`config.mk`:
```
export PLATFORM = asap7
export DESIGN_NAME = piso_shift_tx
export DESIGN_NICKNAME = d
export VERILOG_FILES = /design/src/rtl/shift_pkg.sv /design/src/rtl/word_hold_buf.sv /design/src/rtl/piso_shift_tx.sv
export SDC_FILE = /design/constraint.sdc
export NUM_CORES = 1
export LEC_CHECK = 0
export ABC_AREA = 1
export BUFFER_PORTS_ARGS = -buffer_cell BUFx2_ASAP7_75t_R
export CAP_MARGIN = 20
export CORE_AREA = 1.5 1.5 8.3 8.5
export CORNER = WC
export CTS_CLUSTER_DIAMETER = 8
export CTS_CLUSTER_SIZE = 16
export DETAILED_ROUTE_END_ITERATION = 8
export DIE_AREA = 0 0 9.8 10
export SYNTH_ARGS = -nofsm -noshare
export SYNTH_HDL_FRONTEND = slang
export SYNTH_SLANG_ARGS = --single-unit
```
`constraint.sdc`:
```
# times in ps, capacitances in fF
create_clock -name clk -period 310 [get_ports clk]
set_input_delay 46.5 -clock clk [delete_from_list [all_inputs] [get_ports clk]]
set_output_delay 46.5 -clock clk [all_outputs]
set_load 5 [all_outputs]
```
`src/rtl/shift_pkg.sv`:
```
// Shared definitions for the serial transmit path: FSM encoding and default word width.
package shift_pkg;

  localparam int unsigned DEFAULT_WIDTH = 4;

  typedef enum logic {
    IDLE  = 1'b0,
    SHIFT = 1'b1
  } state_t;

endpackage

```
`src/rtl/word_hold_buf.sv`:
```
// One-word holding buffer that queues the next word while the shifter is busy.
module word_hold_buf
  import shift_pkg::*;
#(
  parameter int unsigned WIDTH = DEFAULT_WIDTH
) (
  input  logic             clk,
  input  logic             rst,
  input  logic             wr,
  input  logic             rd,
  input  logic [WIDTH-1:0] wdata,
  output logic [WIDTH-1:0] rdata,
  output logic             full
);

  logic [WIDTH-1:0] data_q;
  logic             full_q;

  always_ff @(posedge clk) begin
    if (rst) begin
      data_q <= '0;
      full_q <= 1'b0;
    end else begin
      if (wr) begin
        data_q <= wdata;
      end
      // A simultaneous write and read keeps the buffer occupied with the new word.
      if (wr) begin
        full_q <= 1'b1;
      end else if (rd) begin
        full_q <= 1'b0;
      end
    end
  end

  assign rdata = data_q;
  assign full  = full_q;

endmodule

```
`src/rtl/piso_shift_tx.sv`:
```
// Parallel-in serial-out transmitter: MSB-first bit stream with shift enable and last-bit flag.
module piso_shift_tx
  import shift_pkg::*;
#(
  parameter int unsigned WIDTH = DEFAULT_WIDTH
) (
  input  logic             clk,
  input  logic             rst,
  input  logic [WIDTH-1:0] din,
  input  logic             din_valid,
  output logic             din_ready,
  input  logic             stall,
  output logic             so,
  output logic             se,
  output logic             so_last
);

  localparam int unsigned    CW       = $clog2(WIDTH);
  localparam logic [CW-1:0]  LAST_CNT = CW'(WIDTH - 1);

  state_t           state_q, state_d;
  logic [WIDTH-1:0] shreg_q, shreg_d;
  logic [CW-1:0]    cnt_q, cnt_d;

  logic             pend_full;
  logic             pend_wr;
  logic             pend_rd;
  logic [WIDTH-1:0] pend_data;
  logic             accept;

  assign din_ready = !rst && !pend_full;
  assign accept    = din_valid && din_ready;

  word_hold_buf #(.WIDTH(WIDTH)) u_hold (
    .clk   (clk),
    .rst   (rst),
    .wr    (pend_wr),
    .rd    (pend_rd),
    .wdata (din),
    .rdata (pend_data),
    .full  (pend_full)
  );

  always_ff @(posedge clk) begin
    if (rst) begin
      state_q <= IDLE;
      shreg_q <= '0;
      cnt_q   <= '0;
    end else begin
      state_q <= state_d;
      shreg_q <= shreg_d;
      cnt_q   <= cnt_d;
    end
  end

  always_comb begin
    state_d = state_q;
    shreg_d = shreg_q;
    cnt_d   = cnt_q;
    se      = 1'b0;
    so      = 1'b0;
    so_last = 1'b0;
    pend_wr = 1'b0;
    pend_rd = 1'b0;
    case (state_q)
      IDLE: begin
        if (accept) begin
          shreg_d = din;
          cnt_d   = '0;
          state_d = SHIFT;
        end
      end
      SHIFT: begin
        se      = !stall;
        so      = shreg_q[WIDTH-1];
        so_last = se && (cnt_q == LAST_CNT);
        // On the last bit the next word goes straight into the shifter so se stays contiguous.
        if (so_last) begin
          cnt_d = '0;
          if (pend_full) begin
            shreg_d = pend_data;
            pend_rd = 1'b1;
          end else if (accept) begin
            shreg_d = din;
          end else begin
            shreg_d = '0;
            state_d = IDLE;
          end
        end else if (se) begin
          shreg_d = {shreg_q[WIDTH-2:0], 1'b0};
          cnt_d   = cnt_q + CW'(1);
        end
        pend_wr = accept && !so_last;
      end
      default: state_d = IDLE;
    endcase
    // Outputs are quiet for the whole reset cycle, even if the registers still hold a frame.
    if (rst) begin
      se      = 1'b0;
      so      = 1'b0;
      so_last = 1'b0;
      pend_wr = 1'b0;
      pend_rd = 1'b0;
    end
  end

endmodule

```
# ---- Word level (Yosys, flattened, before mapping)
# Index checks and enable logic that the tools add are counted.
dict set report op_classes {
  mux 28
  bitwise 1
  n_eq_ne 3
  reduce_logical 10
  n_addsub 1
}
# op n
set ops {}
lappend ops {{4-bit two-way mux} 5}
lappend ops {{1-bit two-way mux} 17}
lappend ops {{4-bit case mux with 2 select lines} 1}
lappend ops {{2-bit two-way mux} 3}
lappend ops {{1-bit logical AND} 4}
lappend ops {{1-bit logical NOT} 4}
lappend ops {{2-bit case mux with 2 select lines} 1}
lappend ops {{3-bit by 2-bit inequality test with 1-bit output (second input constant)} 1}
lappend ops {{2-bit by 1-bit adder with 2-bit output (second input constant)} 1}
lappend ops {{2-bit equality test (second input constant)} 1}
lappend ops {{2-bit inequality test (second input constant)} 1}
lappend ops {{1-bit case mux with 2 select lines} 1}
lappend ops {{2-bit AND reduction} 1}
lappend ops {{2-bit nonzero test} 1}
lappend ops {{1-bit NOT} 1}
dict set report word_totals {
  regBits 12
  inputBits 8
  wordCells 48
}

# ---- Depth between registers and ports, before layout
# Gate-level depths: netlist of run 1.
dict set report depth {
  ltp_word 7
  depth_mapped 7
  depth_no_buf 6
}

# ---- Hierarchy
# Synthesis of run 1 repeated with hierarchy kept, for this count alone.
dict set report unflattened {
  hier_cells 97
  area_unflattened_um2 11.824
}
# mod n_inst area_each_um2 cells_per_inst seq_area_each_um2
set by_module_without_submodules {}
lappend by_module_without_submodules {piso_shift_tx 1 8.456 70 2.041}
lappend by_module_without_submodules {word_hold_buf 1 3.368 27 1.458}

# ---- Worst setup path before layout of run 1
# Ideal clock, no wire load.
dict set report synth_timing {
  path_type {register to register}
  from {reg cnt_q[0]}
  to {reg shreg_q[1]}
  t_arrival_ps 277.8
  stages_incl_launch_ff 7
  path_slack_ps 2.3
  required_ps 280.0
  path_buffers 0
  setup_time_ps 30.0
  path_cell_list {DFFHQNx1 > NOR2x1 > AOI21x1 > INVx1 > NOR2x1 > NOR2x1 > AOI21x1}
}
dict set report synth_between {
  elab_chain_cells 4
  word_cells_on_any_way 6
  cone_classes {eq/ne: 2; mux: 2; reduce/logical: 2}
}
# element line
set synth_rtl {}
lappend synth_rtl {{start, declared} piso_shift_tx.sv:23} ;# logic [CW-1:0] cnt_q, cnt_d;
lappend synth_rtl {{start signal, assigned} piso_shift_tx.sv:52} ;# cnt_q <= cnt_d;
lappend synth_rtl {{2-bit equality test *} piso_shift_tx.sv:76} ;# so_last = se && (cnt_q == LAST_CNT);
lappend synth_rtl {{1-bit logical AND *} piso_shift_tx.sv:76}
lappend synth_rtl {{4-bit two-way mux / 3-bit by 2-bit inequality test with 1-bit output (equally long branches)} -}
lappend synth_rtl {{4-bit case mux with 2 select lines / 2-bit AND reduction (equally long branches)} -}
lappend synth_rtl {{end signal, assigned} piso_shift_tx.sv:51} ;# shreg_q <= shreg_d;
lappend synth_rtl {{end, declared} piso_shift_tx.sv:22} ;# logic [WIDTH-1:0] shreg_q, shreg_d;
# Mark *: on every way between the ends. The rest lies on a longest branch, timed or not.
# A chain may end at the register's enable or synchronous reset.

# ---- Final worst setup path of run 1
dict set report layout_timing {
  from {reg cnt_q[0]}
  to {out so_last}
}
dict set report layout_between {
  elab_chain_cells 4
}
# element line
set layout_rtl {}
lappend layout_rtl {{2-bit equality test} piso_shift_tx.sv:76}
lappend layout_rtl {{1-bit logical AND} piso_shift_tx.sv:76}
lappend layout_rtl {{1-bit two-way mux} piso_shift_tx.sv:65} ;# case (state_q)
lappend layout_rtl {{1-bit two-way mux} piso_shift_tx.sv:98} ;# if (rst) begin
lappend layout_rtl {{end, declared} piso_shift_tx.sv:15} ;# output logic so_last
# No other way between the ends.

==> flow_metrics.env, run 1 <==
export IMPL_run_status="finished, violations left"
export IMPL_violations="setup timing"
export IMPL_core_area_um2=45.6
export IMPL_setup_violations_final=8
export IMPL_power_frac_seq_pct=43.9
export IMPL_comb_power_share_pct=28.4
export IMPL_vias_in_the_first_global_route=896
export IMPL_globalplace_congestion=0.493
export IMPL_rsz0062_at_grt="yes"
export IMPL_depth_of_the_worst_register_to_register_path=8
export IMPL_groute_usage_overall_pct=2.99
export IMPL_cts_buffers_inserted=3
export IMPL_globalRouteOverflowTotal=0
export IMPL_number_of_sinks_driven_by_the_clock_tree=12
export IMPL_tritoncts_clock_tree="built"
export IMPL_chipWidth_um=9.80
export IMPL_drt_first_pass_iters=2
export IMPL_die_area_um2=98.0
export IMPL_final_cell_mix="28 x BUFx2_ASAP7_75t_R, 14 x INVx1_ASAP7_75t_R, 12 x AOI21x1_ASAP7_75t_R, 12 x DFFHQNx1_ASAP7_75t_R, 12 x BUFx3_ASAP7_75t_R"
export IMPL_final_max_slew_viol_count=0
export IMPL_start_util_pct=24.5
export IMPL_syn_instance_count=95
export IMPL_synth_yosys_warnings=1
export IMPL_layout_area_overhead_vs_synth_pct=43.7
export IMPL_ff_to_ff_start="state_q"
export IMPL_clockBufferDepth=2
export IMPL_clk_insertion_delay_late_ps=62
export IMPL_design_final_nets=144
export IMPL_detailedPlacementHpwl_um=174
export IMPL_reg2reg_setup_slack_ps=-12
export IMPL_dp_slack_ps=-7.67
export IMPL_source_of_the_critical_timing_path="cnt_q[0]"
export IMPL_postLayoutCoreUtil_pct=35.2
export IMPL_synth_ff_latch_count=12
export IMPL_cp_end_kind="output port"
export IMPL_ant_nets=0
export IMPL_timing_rr_end="shreg_q[3]"
export IMPL_layout_min_cycle_time_ps=335
export IMPL_critical_path_required_ps=264
export IMPL_total_power_mw=0.0914
export IMPL_synth_area_leaders="DFFHQNx1_ASAP7_75t_R 31%, AOI21x1_ASAP7_75t_R 13%, OAI21x1_ASAP7_75t_R 9.4%"
export IMPL_post_place_cells=165
export IMPL_intPower_mw=0.0631
export IMPL_postSynthNetCount=103
export IMPL_drc=0
export IMPL_die_height_um=10
export IMPL_cts_htree_levels=1
export IMPL_leakage_nw=215
export IMPL_layout_drive_gt1_share_pct=45.2
export IMPL_grt_max_degree=9
export IMPL_boundaryPins=12
export IMPL_worst_setup_path_start_kind="flop"
export IMPL_syn_area_per_cell_um2=0.117
export IMPL_timing_max_cap_violations=0
export IMPL_crit_fanout=2
export IMPL_numPortBuffers=11
export IMPL_timing_max_slew_rel_slack_pct=76.2
export IMPL_routed_wl_um=238
export IMPL_peakVddDrop_v=0.000896
export IMPL_p_per_area_nw_per_um2=5700
export IMPL_max_slew_worst_pin_slew_ps=76.1
export IMPL_clkSlewWorstSetupHoldPaths_ps=38
export IMPL_cp_data_arrival_time_ps=289
export IMPL_worstHoldPathType="primary input to flop"
export IMPL_timing_final_hold_violations=0
export IMPL_mostFrequentLayoutCell="BUFx2_ASAP7_75t_R"
export IMPL_ctsHoldBuffers=0
export IMPL_endpoint="so_last"
export IMPL_sw_pwr_mw=0.0281
export IMPL_synth_largest_area_cell="DFFHQNx1_ASAP7_75t_R"
export IMPL_clock_skew_final_ps=4.08
export IMPL_fmax_mhz=2980
export IMPL_antenna_cells=0
export IMPL_drt_initial_drc_count=10
export IMPL_mappedNetlistArea_um2=11.2
export IMPL_floorplan_rows=25
export IMPL_clock_power_share_pct=27.7
export IMPL_synth_cell_types=20
export IMPL_ctsRootBufferMaster="BUFx2_ASAP7_75t_R"
export IMPL_global_route_wire_length_before_repair_um=377
export IMPL_drt_wirelength_per_cell_um=1.29
export IMPL_synth_top_area_share_pct=31.4
export IMPL_post_drt_via_cell_ratio=4.88
export IMPL_total_via_count_after_detailed_routing=903
export IMPL_timing_final_crit_share_pct=108
export IMPL_fillerInstances=221
export IMPL_worstSetupPathType="flop to output port"
export IMPL_final_critical_path_setup_slack_ps=-25.2
export IMPL_stdcell_count=185
export IMPL_sw_frac_of_total_pct=30.7
export IMPL_synth_seq_area_share_pct=31.4
[logic make-up after synthesis]
| kind of cell | share of synthesized area (%) |
|---|---|
| AO/OA/AOI/OAI | 28.0 |
| buffers and inverters | 11.9 |
| flip-flops | 31.4 |
| AND/OR/NAND/NOR | 28.8 |
[power by group through the flow]
stage	sequential, mW	clock [mW]	combinational, mW
after detailed placement	0.0420	0	0.0213
after global placement	0.0419	0	0.0211
after floorplan	0.0415	0	0.0162
final	0.0401	0.0254	0.0260
after global routing	0.0401	0.0269	0.0270
after CTS	0.0401	0.0257	0.0241
[cells in the mapped netlist, drive strengths merged]
cell	n
AO21	3
NAND2	8
AOI21	12
INV	17
OAI21	9
AND3	3
NAND3	1
OR2	1
DFFHQN	12
NOR2	12
AND2	5
OR3	3
BUF	5
OA21	4
[flip-flops by register name, summed over array words and instances (netlist names)]
| register | count |
|---|---|
| state_q | 1 |
| u_hold.rdata | 4 |
| u_hold.full | 1 |
| cnt_q | 2 |
| shreg_q | 4 |
[per-stage QoR]
step	hold WS, ps	cell area (um^2)	TNS (ps)
floorplan	60.3	11.2	0
global placement	90.6	14.0	-4.00
detailed placement	91.2	14.0	-7.67
CTS	16.7	15.6	-101
global route	15.6	16.0	-195
finish	17.4	16.0	-99.3
[critical path, cell delays in order (launching register included)]
cell,delay (ps)
DFFHQNx1_ASAP7_75t_R,90
NOR2x1_ASAP7_75t_R,27
BUFx3_ASAP7_75t_R,31
AND3x1_ASAP7_75t_R,39
BUFx3_ASAP7_75t_R,39
[routing by layer]
layer,global-route usage (%),wire length [um],vias up
M5,1.55,12,0
M7,0,0,-
M1,-,-,376
M2,5.12,76,477
M4,1.35,17,12
M3,6.48,130,38
M6,0,0,0
[final cells by class]
class / instances / area, um^2 / area share [%]
multi-input combinational: 61 / 6.44 / 40.2
timing repair buffer: 41 / 3.46 / 21.6
sequential: 12 / 3.50 / 21.8
clock buffer: 4 / 0.335 / 2.09
tap: 50 / 1.46 / 9.10
inverter: 17 / 0.831 / 5.19
[timing repair]
action                                  4_1_cts  5_1_grt
resized for setup                            15        3
pin swaps                                     4        6
hold endpoints to repair                      0        0
endpoints found under the setup margin        4       13
setup buffers                                11        5
[worst min-delay path by stage]
| stage | from | to | slack, ps | cells after the start |
|---|---|---|---|---|
| 5_1_grt | din[3] | u_hold.rdata[3] | 16 | 3 |
| 3_5_place_dp | din[2] | u_hold.rdata[2] | 91 | 3 |
| 4_1_cts | din[2] | u_hold.rdata[2] | 17 | 3 |
| 6_report | din[2] | u_hold.rdata[2] | 17 | 3 |
| 2_1_floorplan | din[2] | u_hold.rdata[2] | 60 | 2 |
| 3_3_place_gp | din[2] | u_hold.rdata[2] | 91 | 3 |
No activity file was read; power rests on OpenSTA's default activity.
==> run 2: changes to the inputs <==
--- a/config.mk
+++ b/config.mk
@@ -14,6 +14,7 @@
 export CTS_CLUSTER_SIZE = 16
 export DETAILED_ROUTE_END_ITERATION = 8
 export DIE_AREA = 0 0 9.8 10
+export SETUP_SLACK_MARGIN = 15.0
 export SYNTH_ARGS = -nofsm -noshare
 export SYNTH_HDL_FRONTEND = slang
 export SYNTH_SLANG_ARGS = --single-unit
==> run 2 against run 1 <==
The run still ends with setup timing unresolved. Critical path depth rose by 1. Flip-flop and latch count did not move. Clock skew rose by 0.22 ps. Maximum frequency fell by 2.0%. Via count fell by 1.9%. Combinational power rose by 3%. First-iteration DRC count fell by 50%. Final cell count rose by 1.6%. Largest cell class unchanged. Largest power group unchanged.
==> flow_metrics.env, run 2 (same netlist as run 1, synthesis figures left out) <==
export IMPL_crit_path_frequent_cell="BUFx3_ASAP7_75t_R"
export IMPL_setup_violations_final=12
export IMPL_total_via_count_after_detailed_routing=886
export IMPL_worst_path_dominant_cell_family="buffers and inverters"
export IMPL_grt_max_degree=10
export IMPL_core_area_um2=45.6
export IMPL_timing_max_cap_violations=0
export IMPL_ctsRootBufferMaster="BUFx2_ASAP7_75t_R"
export IMPL_groute_usage_overall_pct=3.25
export IMPL_timing_final_hold_violations=0
export IMPL_clock_skew_final_ps=4.30
export IMPL_die_height_um=10
export IMPL_cp_end_kind="output port"
export IMPL_total_power_mw=0.0923
export IMPL_drt_first_pass_iters=2
export IMPL_timing_final_crit_share_pct=110
export IMPL_globalplace_congestion=0.477
export IMPL_final_max_slew_viol_count=0
export IMPL_start_util_pct=24.5
export IMPL_worst_setup_path_start_kind="flop"
export IMPL_run_status="finished, violations left"
export IMPL_clk_insertion_delay_late_ps=62
export IMPL_boundaryPins=12
export IMPL_clockBufferDepth=2
export IMPL_mostFrequentLayoutCell="BUFx2_ASAP7_75t_R"
export IMPL_cpPeakStageDelay_ps=91
export IMPL_routed_wl_um=229
export IMPL_depth_of_the_worst_register_to_register_path=6
export IMPL_cts_buffers_inserted=3
export IMPL_floorplan_rows=25
export IMPL_drt_wirelength_per_cell_um=1.22
export IMPL_violations="setup timing"
export IMPL_worst_path_stages=5
export IMPL_final_critical_path_setup_slack_ps=-32.0
export IMPL_post_drt_via_cell_ratio=4.71
export IMPL_finalHoldWorstSlack_ps=16.7
export IMPL_max_slew_worst_pin_slew_ps=82.3
export IMPL_layout_min_cycle_time_ps=342
export IMPL_setup_tns_ps=-147
export IMPL_final_cell_mix="31 x BUFx2_ASAP7_75t_R, 13 x INVx1_ASAP7_75t_R, 12 x AOI21x1_ASAP7_75t_R, 12 x DFFHQNx1_ASAP7_75t_R, 10 x NOR2x1_ASAP7_75t_R"
export IMPL_cpMaxStageDelayCell="DFFHQNx1_ASAP7_75t_R"
export IMPL_min_delay_path_depth=2
export IMPL_detailedPlacementHpwl_um=182
export IMPL_crit_fanout=2
export IMPL_global_route_wire_length_before_repair_um=408
export IMPL_cts_htree_levels=1
export IMPL_ant_nets=0
export IMPL_drc=0
export IMPL_chipWidth_um=9.80
export IMPL_globalRouteOverflowTotal=0
export IMPL_leakage_nw=230
export IMPL_critical_path_required_ps=264
export IMPL_fmax_mhz=2920
export IMPL_postLayoutCoreUtil_pct=36.2
export IMPL_die_area_um2=98.0
export IMPL_tritoncts_clock_tree="built"
export IMPL_p_per_area_nw_per_um2=5600
export IMPL_layout_drive_gt1_share_pct=47.1
export IMPL_numPortBuffers=11
export IMPL_peakVddDrop_v=0.00114
export IMPL_number_of_sinks_driven_by_the_clock_tree=12
export IMPL_vias_in_the_first_global_route=955
export IMPL_layout_area_overhead_vs_synth_pct=47.8
export IMPL_timing_max_slew_rel_slack_pct=74.3
export IMPL_clkSlewWorstSetupHoldPaths_ps=38
export IMPL_worstSetupPathType="flop to output port"
export IMPL_drt_initial_drc_count=5
export IMPL_worstPathBufferInverterCount=3
export IMPL_design_final_nets=147
export IMPL_fillerInstances=225
export IMPL_crit_path_cell_trace="BUFx3 > NOR2x2 > BUFx3 > AND2x4 > BUFx6f"
export IMPL_cp_data_arrival_time_ps=296
export IMPL_rsz0062_at_grt="yes"
export IMPL_worstHoldPathType="primary input to flop"
export IMPL_antenna_cells=0
[run 2: where the power goes]
part | internal, mW | switching (mW)
Clock | 0.0123 | 0.0130
Sequential | 0.0389 | 0.00116
Combinational | 0.0128 | 0.0138
Total | 0.0641 | 0.0280
[run 2: final timing paths]
kind | startpoint | to | slack (ps)
min reg2reg | shreg_q[1] | shreg_q[2] | 98
max | state_q | se | -32
min | rst | shreg_q[0] | 17
max reg2reg | state_q | u_hold.rdata[3] | -13
[run 2: layout make-up]
class	instances	area (um^2)	area share (%)
multi-input combinational	61	6.50	39.4
timing repair buffer	44	3.85	23.3
inverter	17	0.846	5.13
tap	50	1.46	8.84
clock buffer	4	0.335	2.03
sequential	12	3.50	21.2
[run 2: worst register-to-register path, stage delays in order, from the launching register on]
cell                  delay (ps)
DFFHQNx1_ASAP7_75t_R          92
BUFx3_ASAP7_75t_R             43
BUFx6f_ASAP7_75t_R            28
AOI21x1_ASAP7_75t_R           42
AND2x4_ASAP7_75t_R            54
OAI21x1_ASAP7_75t_R           21
AOI21x1_ASAP7_75t_R           23
[run 2: metal layers]
metal  GRT usage (%)  part of all wire (%)  wire length [um]
M5              1.77                   5.2                12
M3              7.24                    55               125
M2              5.70                    34                78
M7                 0                     0                 0
M4             0.980                   5.2                12
M6                 0                     0                 0
[run 2: through the flow]
stage,cell area [um^2],instances,setup slack [ps]
final,16.5,188,-32.0
after CTS,16.1,184,-30.9
after global placement,14.0,163,-4.18
after global routing,16.5,188,-41.5
after floorplan,11.2,95,10.3
after detailed placement,14.0,163,-7.02
[run 2: what timing repair did]
action / 4_1_cts / 5_1_grt
hold buffers: 0 / 0
gates resized for setup: 18 / 4
setup buffers: 17 / 4
pin swaps: 10 / 7
gates cloned: 0 / 0
setup endpoints to repair: 10 / 16
==> run 3: changes to the inputs <==
--- a/config.mk
+++ b/config.mk
@@ -10,8 +10,9 @@
 export CAP_MARGIN = 20
 export CORE_AREA = 1.5 1.5 8.3 8.5
 export CORNER = WC
+export CTS_BUF_LIST = BUFx4_ASAP7_75t_R BUFx8_ASAP7_75t_R
 export CTS_CLUSTER_DIAMETER = 8
-export CTS_CLUSTER_SIZE = 16
+export CTS_CLUSTER_SIZE = 25
 export DETAILED_ROUTE_END_ITERATION = 8
 export DIE_AREA = 0 0 9.8 10
 export SETUP_SLACK_MARGIN = 15.0
==> run 3 against run 2 <==
The flow still finishes with violations (setup timing). Design area is 0.27% higher. Die area did not move. Power up 9.6%. Highest routed layer unchanged.
==> flow_metrics.env, run 3 (same netlist as run 1, synthesis figures left out) <==
export IMPL_global_route_wire_length_before_repair_um=406
export IMPL_m4_routed_length_um=11
export IMPL_cp_end_kind="output port"
export IMPL_layout_drive_gt1_share_pct=47.1
export IMPL_chipWidth_um=9.80
export IMPL_critical_path_required_ps=264
export IMPL_total_power_mw=0.101
export IMPL_layout_area_seq_um2=3.50
export IMPL_crit_path_cell_trace="NOR2x1 > BUFx3 > AND3x1 > BUFx3"
export IMPL_ctsHoldBuffers=0
export IMPL_fillerInstances=215
export IMPL_boundaryPins=12
export IMPL_globalRouteOverflowTotal=0
export IMPL_die_area_um2=98.0
export IMPL_routed_wl_um=228
export IMPL_fmax_mhz=2900
export IMPL_worst_setup_path_start_kind="flop"
export IMPL_crit_path_frequent_cell="BUFx3_ASAP7_75t_R"
export IMPL_cpMaxStageDelayCell="DFFHQNx1_ASAP7_75t_R"
export IMPL_clk_insertion_delay_late_ps=70
export IMPL_final_critical_path_setup_slack_ps=-34.8
export IMPL_post_place_cells=163
export IMPL_vias_in_the_first_global_route=945
export IMPL_cts_htree_levels=1
export IMPL_setup_violations_final=13
export IMPL_drt_first_pass_iters=2
export IMPL_start_util_pct=24.5
export IMPL_cpPeakStageDelay_ps=87
export IMPL_mostFrequentLayoutCell="BUFx2_ASAP7_75t_R"
export IMPL_timing_final_crit_share_pct=111
export IMPL_die_height_um=10
export IMPL_final_max_slew_viol_count=0
export IMPL_clkSlewWorstSetupHoldPaths_ps=27
export IMPL_stdcell_count=188
export IMPL_layout_min_cycle_time_ps=345
export IMPL_drt_wirelength_per_cell_um=1.21
export IMPL_numPortBuffers=11
export IMPL_ant_nets=0
export IMPL_postLayoutCoreUtil_pct=36.3
export IMPL_grt_max_degree=10
export IMPL_groute_usage_overall_pct=3.20
export IMPL_core_area_um2=45.6
export IMPL_floorplan_rows=25
export IMPL_cts_buffers_inserted=3
export IMPL_detailroute_wirelength_m3_um=122
export IMPL_leakage_nw=232
export IMPL_drc=0
export IMPL_tritoncts_clock_tree="built"
export IMPL_detail_route_wirelength_m2_um=81
export IMPL_timing_max_slew_rel_slack_pct=74.3
export IMPL_globalplace_congestion=0.477
export IMPL_max_slew_worst_pin_slew_ps=82.2
export IMPL_worstHoldPathType="primary input to flop"
export IMPL_design_final_nets=147
export IMPL_route_top_layer_used="M5"
export IMPL_final_cell_mix="27 x BUFx2_ASAP7_75t_R, 13 x INVx1_ASAP7_75t_R, 12 x AOI21x1_ASAP7_75t_R, 12 x DFFHQNx1_ASAP7_75t_R, 12 x BUFx3_ASAP7_75t_R"
export IMPL_clockBufferDepth=2
export IMPL_clock_skew_final_ps=2.59
export IMPL_layout_area_overhead_vs_synth_pct=48.2
export IMPL_crit_fanout=2
export IMPL_area_used_by_multi_input_combinational_logic_um2=6.50
export IMPL_timing_max_cap_violations=0
export IMPL_rsz0062_at_grt="yes"
export IMPL_violations="setup timing"
export IMPL_detailedPlacementHpwl_um=182
export IMPL_total_via_count_after_detailed_routing=897
export IMPL_post_drt_via_cell_ratio=4.77
export IMPL_run_status="finished, violations left"
export IMPL_worstPathBufferInverterCount=2
export IMPL_peakVddDrop_v=0.00100
export IMPL_number_of_sinks_driven_by_the_clock_tree=12
export IMPL_ctsRootBufferMaster="BUFx4_ASAP7_75t_R"
export IMPL_worstSetupPathType="flop to output port"
export IMPL_worst_path_dominant_cell_family="flip-flops"
export IMPL_cp_data_arrival_time_ps=298
export IMPL_drt_initial_drc_count=7
export IMPL_antenna_cells=0
export IMPL_timing_final_hold_violations=0
export IMPL_p_per_area_nw_per_um2=6120
[run 3: what timing repair did]
action	in CTS	in global routing
setup endpoints to repair	10	15
setup buffers	17	4
resized for setup	19	2
pin swaps	9	3
[run 3: where the power goes]
| part | switching, mW | internal, mW | total (mW) | leakage [nW] |
|---|---|---|---|---|
| Sequential | 0.00116 | 0.0391 | 0.0403 | 31.7 |
| Clock | 0.0129 | 0.0220 | 0.0349 | 8.25 |
| Combinational | 0.0137 | 0.0121 | 0.0260 | 192 |
| Total | 0.0277 | 0.0733 | 0.101 | 232 |
[run 3: final cells by class]
type,count,share of cell area [%]
Tap cell,50,8.82
Clock buffer,4,2.91
Inverter,17,5.11
Sequential cell,12,21.2
Multi-Input combinational cell,61,39.3
Timing Repair Buffer,44,22.7
[run 3: metrics by stage]
stage / setup TNS (ps) / setup slack [ps] / cell area (um^2) / hold slack, ps
6_report: -234 / -34.8 / 16.5 / 12.5
5_1_grt: -396 / -42.6 / 16.5 / 12.1
4_1_cts: -127 / -34.6 / 16.2 / 11.7
3_5_place_dp: -7.02 / -7.02 / 14.0 / 87.6
3_3_place_gp: -4.18 / -4.18 / 14.0 / 87.5
2_1_floorplan: 0 / 10.3 / 11.2 / 60.3
[run 3: final timing paths]
path         slack (ps)               to  cells after the start  startpoint
min                  13       shreg_q[0]                      2         rst
min reg2reg         100       shreg_q[2]                      3  shreg_q[1]
max reg2reg         -23  u_hold.rdata[3]                      7    cnt_q[0]
max                 -35          so_last                      4    cnt_q[0]
[run 3: routing by layer]
metal	up-vias	track usage (%)
M2	477	5.81
M4	13	1.02
M1	382	-
M5	0	1.64
M6	0	0
M7	-	0
M3	25	6.99
